[src/rtl/counter_pkg.sv]
// Shared counter types for the layer-datapath index sources.
package counter_pkg;

  // Two-state control for handshaked index counters.
  typedef enum logic {
    eIDLE  = 1'b0,
    eCOUNT = 1'b1
  } state_e;

endpackage : counter_pkg

[src/rtl/down_counter_handshake.sv]
// Ready/valid index source: emits INPUT_MAX down to 0, one index per accepted
// beat, after a start pulse; finishes with a one-cycle done pulse.
// Optional feature macro AUTO_RESTART_EN: on the final beat, reload INPUT_MAX
// and keep streaming instead of returning to idle (done still pulses per wrap).
module down_counter_handshake
  import counter_pkg::*;
#(
  parameter int WORD_SIZE = 16,
  parameter int INPUT_MAX = 10
) (
  input  logic                 clk_i,
  input  logic                 reset_i,
  input  logic                 start_i,
  input  logic                 ready_i,
  output logic                 valid_o,
  output logic [WORD_SIZE-1:0] data_o,
  output logic                 last_o,
  output logic                 done_o
);

  localparam logic [WORD_SIZE-1:0] LOAD_VAL = WORD_SIZE'(INPUT_MAX);

  state_e               state_q, state_d;
  logic [WORD_SIZE-1:0] data_q,  data_d;
  logic                 done_q,  done_d;
  logic                 beat;

  // State, index and done registers; synchronous reset clears all of them,
  // so a reset mid-sequence never produces a done pulse.
  always_ff @(posedge clk_i) begin
    if (reset_i) begin
      state_q <= eIDLE;
      data_q  <= '0;
      done_q  <= 1'b0;
    end else begin
      state_q <= state_d;
      data_q  <= data_d;
      done_q  <= done_d;
    end
  end

  // Next state: load on start, step down per handshake, finish (or wrap) at 0.
  always_comb begin
    state_d = state_q;
    data_d  = data_q;
    done_d  = 1'b0;
    beat    = (state_q == eCOUNT) && ready_i;
    case (state_q)
      eIDLE: begin
        data_d = '0;
        if (start_i) begin
          state_d = eCOUNT;
          data_d  = LOAD_VAL;
        end
      end
      eCOUNT: begin
        // start_i is deliberately not looked at here: no mid-sequence reload.
        if (beat) begin
          if (data_q != '0) begin
            data_d = data_q - 1'b1;
          end else begin
            done_d = 1'b1;
`ifdef AUTO_RESTART_EN
            data_d  = LOAD_VAL;
`else
            state_d = eIDLE;
            data_d  = '0;
`endif
          end
        end
      end
      default: begin
        state_d = eIDLE;
        data_d  = '0;
      end
    endcase
  end

  // Outputs come straight from registers; last_o flags the zero beat.
  always_comb begin
    valid_o = (state_q == eCOUNT);
    data_o  = data_q;
    done_o  = done_q;
    last_o  = (state_q == eCOUNT) && (data_q == '0);
  end

endmodule : down_counter_handshake
[config.mk]
export PLATFORM = ihp-sg13g2
export DESIGN_NAME = down_counter_handshake
export DESIGN_NICKNAME = d
export VERILOG_FILES = /design/src/rtl/counter_pkg.sv /design/src/rtl/down_counter_handshake.sv
export SDC_FILE = /design/constraint.sdc
export NUM_CORES = 1
export LEC_CHECK = 0
export ABC_AREA = 0
export BUFFER_PORTS_ARGS = -buffer_cell sg13g2_buf_2
export CORE_MARGIN = 25
export CORE_UTILIZATION = 25
export CTS_BUF_LIST = sg13g2_buf_8
export DETAILED_ROUTE_END_ITERATION = 8
export GPL_TIMING_DRIVEN = 1
export SYNTH_ARGS = -nofsm -noshare
export SYNTH_HDL_FRONTEND = slang
export SYNTH_SLANG_ARGS = --single-unit
[constraint.sdc]
create_clock -name clk_i -period 2.7 [get_ports clk_i]
set_input_delay 0.54 -clock clk_i [delete_from_list [all_inputs] [get_ports clk_i]]
set_output_delay 0.54 -clock clk_i [all_outputs]
set_load 0.02 [all_outputs]
==> metrics, run 1 <==
post-detailed-routing wire length=3180 um; slowest library cell on the worst path=sg13g2_nand4_1; CP arrival=1.24 ns; Yosys warning total=1; via density per instance=~5.5; worst rel slew slack=0.851; CTS sink count=18; final worst-path setup slack=0.922 ns; final total negative setup slack=0 ns; part of the total power dissipated in combinational logic=0.108; Metal3 layer usage reported by global route=0.0509; post-synthesis instance total=97; number of hold violations in the final report=0; First DRT Iteration DRCs=56; power per standard cell area=between 300 and 400 nW/um^2; fraction of the yosys area taken by sequential cells=0.538; number of distinct library cell variants in the gate-level netlist after synthesis=22; critical path capture point type=output port; number of rows created at floorplan=21; ordered cell list for the critical path=nor4_2, nand4_1, nor3_1, buf_2; most congested layer reported by global routing=Metal2; Total Die Area=17,100 um^2; Peak supply drop=1.23 mV; Diodes inserted=0; Port Buf Inserts=22; pin count of the biggest net entering global routing=9; critical path class=flop to output port; GRT Residual Overflow=0; Max Buffers Root-to-Sink=2; tap cell instance count=0; Vert. Die Dim=131 um; antenna violations before repair=0; combined area of all synthesized cells=1640 um^2; Metal2 WL=roughly 1500 um; max-cap viol count=0; internal power=0.000538 W; path category of the worst min-delay check=flop to flop; Metal3 routed WL=~1600 um; Switching Fraction=0.188; clock insertion delay at the later pin of the skew report=0.14 ns; initial core utilization=0.257; via count=790; Metal2 track demand over resource in global routing=0.0567; Critical Path Fanout Max=7; number of max-fanout violations in the final report=0; clock edge transition at the registers on the reported setup and hold paths=~0.02 ns; post-route minimum period=1.78 ns; post-synthesis sequential element count=18; detailed-routed wire length on Metal4=68 um; achievable frequency=563 MHz; number of nets still failing antenna checks after routing=0; setup repair after global routing missed its margin=false; fraction of power consumed by sequential logic=0.575; routed length per placed instance=22.2 um; Root Driver=sg13g2_buf_8; pre-CTS WS=roughly 1.1 ns; Final period util=0.658; result of the run=finished, final reports clean; Total Routing Usage GR=0.0268; worst setup slack for register-to-register paths=1.22 ns; Crit path largest cell delay=0.38 ns; vias in the first global route=843; area grow syn2layout=27.6%; Post-Synthesis Mean Instance Area=16.9 um^2; P_sw=between 0.0001 and 0.00015 W; number of buffers added to fix hold violations after cts=0; global-route wire length before repair=approximately 5100 um; Setup crit start kind=flop; number of nets in the finished design=147; setup bufs post-CTS=0; # setup viols final=0; number of gates given a new drive strength after cts=0; clk_skew=0.00176 ns; GR Layer Usage Metal4=0; transition time at the pin with the least slew margin=0.374 ns; TritonCTS Buffers=5; # DRC=0; H-Tree Level Count=2; DR pass1 iterations=4; detailed placement HPWL=roughly 2600 um; total I/O pin count=23; horizontal die dimension=between 100 and 150 um; RePlAce Congestion=0.494; required time at the worst-slack endpoint=2.16 ns; placeable core region=6360 um^2; number of inserted filler cells in the final layout=between 400 and 500; layout cell share with drive strength beyond 1=0.210; static leakage=between 200 and 300 nW; clock tree from TritonCTS=built; clock network fraction of design power=0.317; count of pins over their slew limit=0
-- final timing paths --
path / depth (start not counted) / end / from
worst min register to register: 2 / data_o[15]$_SDFFE_PP0P_ / data_o[15]$_SDFFE_PP0P_
worst max-delay path: 4 / last_o / data_o[8]$_SDFFE_PP0P_
worst max register to register: 4 / data_o[7]$_SDFFE_PP0P_ / data_o[8]$_SDFFE_PP0P_
worst min-delay path: 2 / data_o[15]$_SDFFE_PP0P_ / data_o[15]$_SDFFE_PP0P_
-- cells by family (layout without fill, tap and decap cells) --
logic type	Yosys count	count (layout)	synth area share
simple gates	46	46	0.286
compound gates	25	25	0.141
flops	18	18	0.538
buf+inv	6	35	0.0221
other cells	1	18	0.00443
xor+xnor	1	1	0.00886
-- registers in the layout (all words and copies together), names as in the netlist --
name / count
data_o: 16
valid_o: 1
done_o: 1
-- critical path, delay by kind of cell (launching register included) --
family / cells / cell delay, ns
flops: 1 / 0.22
buf+inv: 1 / 0.14
simple gates: 3 / 0.74
-- power groups by stage --
stage	combinational, W	sequential (W)	clock, W
floorplan	0.0000451	0.000388	0
global placement	0.0000716	0.000384	0
detailed placement	0.0000717	0.000384	0
CTS	0.0000718	0.000381	0.000217
global route	0.0000807	0.000383	0.000231
finish	0.0000714	0.000381	0.000210
-- cell usage in the layout, fill, tap and decap left out, drive strengths merged --
cell and instances:
nand3b 1, or3 1, a21o 1, xor2 1
nor4 2, or4 3, tiehi 18, or2 4
nor2 4, nand4 4, and2 1, nor3 7
buf 29, nand2b 5, nand3 10, nor2b 1
nand2 3, a21oi 7, o21ai 17, dfrbpq 18
inv 6
-- per-layer routing --
layer	share of wire	vias up
Metal5	0	-
Metal4	0.021	0
Metal3	0.52	13
Metal2	0.46	334
Metal1	-	443
-- cells in the mapped netlist --
cell	count	share of area
sg13g2_a21o_1	1	0.0078
sg13g2_or4_1	3	0.027
sg13g2_nor2b_1	1	0.0055
sg13g2_xor2_1	1	0.0089
sg13g2_nand3_1	10	0.055
sg13g2_nand3b_1	1	0.0078
sg13g2_nor4_2	2	0.027
sg13g2_or2_1	4	0.022
sg13g2_nor3_1	6	0.033
sg13g2_buf_1	2	0.0089
sg13g2_tiehi	1	0.0044
sg13g2_nand2b_1	5	0.028
sg13g2_nor3_2	1	0.010
sg13g2_nand4_1	4	0.027
sg13g2_dfrbpq_1	18	0.54
sg13g2_o21ai_1	17	0.094
sg13g2_or3_1	1	0.0078
sg13g2_nor2_1	4	0.018
sg13g2_a21oi_1	7	0.039
sg13g2_nand2_1	3	0.013
sg13g2_inv_1	4	0.013
sg13g2_and2_1	1	0.0055
-- area by class of cell --
cell class                 instances  area [um^2]  share of cell area
timing repair buffer              24          214               0.102
clock buffer                       5          118              0.0564
multi-input combinational         72          713               0.341
sequential                        18          882               0.422
inverter                           4         21.8              0.0104
clock inverter                     2         10.9             0.00521
tie                               18          131              0.0625
-- metrics by stage --
stage	utilization	std cells	hold WS, ns	power [W]	instance area (um^2)
2_1_floorplan	-	114	0.338	0.000433	1760
6_report	0.328	143	0.306	0.000663	2090
3_5_place_dp	0.308	136	0.302	0.000456	1960
3_3_place_gp	0.308	136	0.299	0.000455	1960
4_1_cts	0.328	143	0.310	0.000670	2090
5_1_grt	0.328	143	0.334	0.000694	2090
(Power assumes the default switching activity.)
==> inputs of run 2 (changes only) <==
==> constraint.sdc (replaced) <==
create_clock -name clk_i -period 1.6 [get_ports clk_i]
set_input_delay 0.32 -clock clk_i [delete_from_list [all_inputs] [get_ports clk_i]]
set_output_delay 0.32 -clock clk_i [all_outputs]
set_load 0.02 [all_outputs]
==> run 2 against run 1 <==
  * Count of clock-buffer cells in the layout unchanged
  * Core utilization increased by 0.23 points
  * Sequential power increased by 69%
  * Flip-flop and latch count unchanged
  * Sequential share of layout area decreased by 0.29 points
  * Critical path type unchanged
  * Routed wire length increased by 0.69%
  * Largest power group unchanged
  * Combinational power increased by 72%
  * Setup slack got worse by 0.76 ns
  * Register-to-register slack got worse by 0.90 ns
  * Largest cell class unchanged
==> metrics, run 2 (synthesized netlist as in run 1, its figures left out) <==
setup repair after global routing missed its margin=false; number of buffers added to fix hold violations after cts=0; result of the run=finished, final reports clean; GRT Residual Overflow=0; clock edge transition at the registers on the reported setup and hold paths=0.02 ns; transition time at the pin with the least slew margin=0.320 ns; post-detailed-routing wire length=3200 um; layout cell share with drive strength beyond 1=0.207; commonest cells after routing, fill and taps aside=sg13g2_buf_2 (22), sg13g2_dfrbpq_1 (18), sg13g2_tiehi (18); number of gates given a new drive strength after cts=0; number of nets still failing antenna checks after routing=0; Reg-to-Reg Start=data_o[0]$_SDFFE_PP0P_; number of flip-flops under the largest register name=16; number of max-fanout violations in the final report=0; worst rel slew slack=0.873; endpoint of the worst-slack reg-to-reg timing path=data_o[13]$_SDFFE_PP0P_; First DRT Iteration DRCs=14; Design Power=0.00112 W; setup bufs post-CTS=0; Vert. Die Dim=131 um; initial core utilization=0.257; Root Driver=sg13g2_buf_8; detailed placement HPWL=2610 um; number of hold violations in the final report=0; static leakage=275 nW; Worst R2R Path Depth=4; routed length per placed instance=22.1 um; power per standard cell area=534 nW/um^2; most common cell after layout, fill and taps aside=sg13g2_buf_2; cell family with the largest share of critical-path delay=simple AND/OR/NAND/NOR gates; H-Tree Level Count=2; antenna violations before repair=0; Total Routing Usage GR=0.0266; worst setup slack for register-to-register paths=0.32 ns; horizontal die dimension=131 um; count of pins over their slew limit=0; clock insertion delay at the later pin of the skew report=0.14 ns; Crit path largest cell delay=between 0.2 and 0.3 ns; required time at the worst-slack endpoint=1.28 ns; clock tree from TritonCTS=built; total I/O pin count=23; Max Buffers Root-to-Sink=2; utilization after layout=0.331; Total Die Area=17,100 um^2; critical path class=flop to output port; vias in the first global route=822; final worst-path setup slack=about 0.16 ns; # DRC=0; worst min-delay path endpoint=data_o[15]$_SDFFE_PP0P_; path category of the worst min-delay check=flop to flop; pin count of the biggest net entering global routing=9; tap cell instance count=0; critical path capture point type=output port; Setup crit start kind=flop; number of nets in the finished design=149; Peak supply drop=5.44 mV; Worst Path Buf+Inv=1; CTS sink count=18; pre-CTS WS=0.297 ns; number of rows created at floorplan=21; max-cap viol count=0; TritonCTS Buffers=5; CP arrival=1.12 ns; Diodes inserted=0; Critical Path Fanout Max=5; area grow syn2layout=28.5%; RePlAce Congestion=0.499; Hold Path Cell Cnt=2; placeable core region=6360 um^2; achievable frequency=694 MHz; Hold Crit Start=data_o[15]$_SDFFE_PP0P_; post-route minimum period=roughly 1.4 ns; DR pass1 iterations=4; # setup viols final=0; global-route wire length before repair=4980 um; via count=802; slowest library cell on the worst path=sg13g2_nand4_1; Port Buf Inserts=22; Final period util=0.900; clk_skew=~0.0027 ns; via density per instance=between 5 and 6; final total negative setup slack=0 ns; ordered cell list for the critical path=nor4_2, nand4_1, nor3_1, buf_2
[run 2: cell count changes in the layout (fill, tap and decap cells not counted), sizes merged]
cell	previous run	this run
buf	29	31
[run 2: final cells by class]
type | count | area [um^2]
Timing Repair Buffer | 26 | 229
Sequential cell | 18 | 882
Clock buffer | 5 | 118
Clock inverter | 2 | 10.9
Multi-Input combinational cell | 72 | 713
Tie cell | 18 | 131
Fill cell | 426 | 4260
Inverter | 4 | 21.8
[run 2: worst max-delay path by stage]
| stage | end | from | slack [ns] | depth (start not counted) |
|---|---|---|---|---|
| global route | last_o | data_o[11]$_SDFFE_PP0P_ | 0.05 | 4 |
| floorplan | last_o | data_o[8]$_SDFFE_PP0P_ | 0.35 | 4 |
| global placement | last_o | data_o[11]$_SDFFE_PP0P_ | 0.29 | 4 |
| finish | last_o | data_o[7]$_SDFFE_PP0P_ | 0.16 | 4 |
| detailed placement | last_o | data_o[11]$_SDFFE_PP0P_ | 0.30 | 4 |
| CTS | last_o | data_o[11]$_SDFFE_PP0P_ | 0.13 | 4 |
[run 2: report_power, final]
group	internal (W)	switching, W
Sequential	0.000631	0.0000126
Combinational	0.0000460	0.0000769
Clock	0.000233	0.000123
Total	0.000911	0.000213
[run 2: stage by stage]
stage          instance area, um^2  hold slack [ns]  instances
6_report                      2100            0.307        145
5_1_grt                       2100            0.344        145
4_1_cts                       2100            0.313        145
3_5_place_dp                  1980            0.306        138
3_3_place_gp                  1980            0.301        138
2_1_floorplan                 1760            0.338        114
[run 2: layer usage]
metal,wire length [um],track usage
Metal3,1640,0.0515
Metal5,0,0
Metal2,1530,0.0551
Metal4,37,0
[run 2: tightest hold or removal path, stage by stage (launching register included)]
cell,delay [ns]
sg13g2_dfrbpq_1,0.18
sg13g2_inv_1,0.05
sg13g2_nor3_1,0.04
==> inputs of run 3 (changes only) <==
--- a/config.mk
+++ b/config.mk
@@ -12,6 +12,7 @@
 export CTS_BUF_LIST = sg13g2_buf_8
 export DETAILED_ROUTE_END_ITERATION = 8
 export GPL_TIMING_DRIVEN = 1
+export SETUP_SLACK_MARGIN = 0.3
 export SYNTH_ARGS = -nofsm -noshare
 export SYNTH_HDL_FRONTEND = slang
 export SYNTH_SLANG_ARGS = --single-unit
==> constraint.sdc (replaced) <==
create_clock -name clk_i -period 1.6 [get_ports clk_i]
set_input_delay 0.08 -clock clk_i [delete_from_list [all_inputs] [get_ports clk_i]]
set_output_delay 0.08 -clock clk_i [all_outputs]
set_load 0.02 [all_outputs]
==> run 3 against run 2 <==
  * Flip-flop and latch count stayed put
  * Global-route usage is 0.098 points higher
  * Clock power hardly changed
  * Power is 0.80% higher
  * Sequential share of layout area is 0.88 points lower
  * Routed wire length is 4.6% higher
  * Register-to-register slack better by 0.10 ns
  * Combinational power is 9% higher
  * Critical endpoint unchanged
==> metrics, run 3 (synthesized netlist as in run 1, its figures left out) <==
clk_skew=0.000562 ns; worst hold slack after final layout=0.118 ns; CTS sink count=18; TritonCTS Buffers=5; via count=between 800 and 900; horizontal die dimension=131 um; Max Buffers Root-to-Sink=2; transition time at the pin with the least slew margin=between 0.3 and 0.4 ns; # DRC=0; result of the run=finished, final reports clean; Diodes inserted=0; Setup crit start kind=flop; clock insertion delay at the later pin of the skew report=roughly 0.14 ns; slowest library cell on the worst path=sg13g2_dfrbpq_1; achievable frequency=roughly 840 MHz; total I/O pin count=23; critical path class=flop to output port; max-cap viol count=0; number of buffers added to fix hold violations after cts=0; RePlAce Congestion=0.503; static leakage=~270 nW; CP arrival=1.11 ns; Total Die Area=about 17,000 um^2; count of pins over their slew limit=0; most common cell after layout, fill and taps aside=sg13g2_buf_2; post-detailed-routing wire length=about 3300 um; number of rows created at floorplan=21; ordered cell list for the critical path=nor3_2, nand4_1, buf_2, nor3_1, buf_2; area grow syn2layout=31.2%; commonest cells after routing, fill and taps aside=sg13g2_buf_2 (25), sg13g2_dfrbpq_1 (18), sg13g2_tiehi (18); required time at the worst-slack endpoint=~1.5 ns; antenna violations before repair=0; clock edge transition at the registers on the reported setup and hold paths=0.02 ns; routed length per placed instance=22.3 um; Critical Path Fanout Max=6; number of nets in the finished design=154; Crit path largest cell delay=0.23 ns; final worst-path setup slack=0.414 ns; path category of the worst min-delay check=primary input to flop; power per standard cell area=527 nW/um^2; H-Tree Level Count=2; critical path capture point type=output port; vias in the first global route=812; First DRT Iteration DRCs=30; setup repair after global routing missed its margin=true; initial core utilization=0.257; most numerous cell on the critical path=sg13g2_buf_2; Vert. Die Dim=roughly 130 um; placeable core region=~6400 um^2; # setup viols final=0; worst rel slew slack=0.879; number of nets still failing antenna checks after routing=0; pre-CTS WS=0.310 ns; Metal2 WL=1710 um; clock tree from TritonCTS=built; Metal3 routed WL=1630 um; number of flip-flops under the largest register name=16; final total negative setup slack=0 ns; Port Buf Inserts=22; post-route minimum period=~1.2 ns; pin count of the biggest net entering global routing=9; DR pass1 iterations=4; number of hold violations in the final report=0; Total Routing Usage GR=0.0276; global-route wire length before repair=5050 um; Peak supply drop=2.43 mV; via density per instance=5.37; detailed-routed wire length on Metal4=16 um; number of max-fanout violations in the final report=0; GRT Residual Overflow=0; Root Driver=sg13g2_buf_8; layout cell share with drive strength beyond 1=0.227; Final period util=0.741; tap cell instance count=0; detailed placement HPWL=2660 um
==> run 3: per-stage QoR <==
| stage | std cells | total power [W] | util | instance area [um^2] |
|---|---|---|---|---|
| 2_1_floorplan | 114 | 0.000731 | - | 1760 |
| 3_3_place_gp | 137 | 0.000772 | 0.310 | 1970 |
| 3_5_place_dp | 137 | 0.000773 | 0.310 | 1970 |
| 4_1_cts | 147 | 0.00114 | 0.333 | 2120 |
| 5_1_grt | 150 | 0.00118 | 0.338 | 2150 |
| 6_report | 150 | 0.00113 | 0.338 | 2150 |
==> run 3: path summary, 6_finish.rpt <==
check,slack (ns),startpoint,to,cells past startpoint
worst max-delay path,0.41,data_o[4]$_SDFFE_PP0P_,last_o,5
worst min-delay path,0.12,start_i,data_o[1]$_SDFFE_PP0P_,3
worst max register to register,0.42,data_o[1]$_SDFFE_PP0P_,data_o[4]$_SDFFE_PP0P_,5
worst min register to register,0.32,data_o[15]$_SDFFE_PP0P_,data_o[15]$_SDFFE_PP0P_,2
==> run 3: per-layer routing <==
metal   track usage  part of all wire  vias to the layer above
Metal2       0.0633              0.51                      342
Metal1            -                 -                      459
Metal4            0            0.0048                        0
Metal3       0.0486              0.49                        4
Metal5            0                 0                        -
==> run 3: power breakdown <==
group | total, W | internal (W) | switching [W]
logic | 0.000134 | 0.0000522 | 0.0000819
clock network | 0.000355 | 0.000233 | 0.000121
registers | 0.000644 | 0.000631 | 0.0000125
total | 0.00113 | 0.000917 | 0.000215
==> run 3: layout make-up <==
| type | count | area, um^2 |
|---|---|---|
| Fill cell | 438 | 4210 |
| Sequential cell | 18 | 882 |
| Multi-Input combinational cell | 72 | 717 |
| Timing Repair Buffer | 31 | 270 |
| Tie cell | 18 | 131 |
| Clock buffer | 5 | 118 |
| Inverter | 4 | 21.8 |
| Clock inverter | 2 | 10.9 |
==> run 3: worst max-delay path: cells and delay by family (launching register included) <==
kind / cells / cell delay (ns)
flops: 1 / 0.23
simple gates: 3 / 0.47
buf+inv: 2 / 0.28
==> run 3: what timing repair did <==
action                                  CTS  global route
pin swaps                                 1             4
endpoints found under the setup margin    1             7
gates resized for setup                   0             2
setup buffers                             3             3
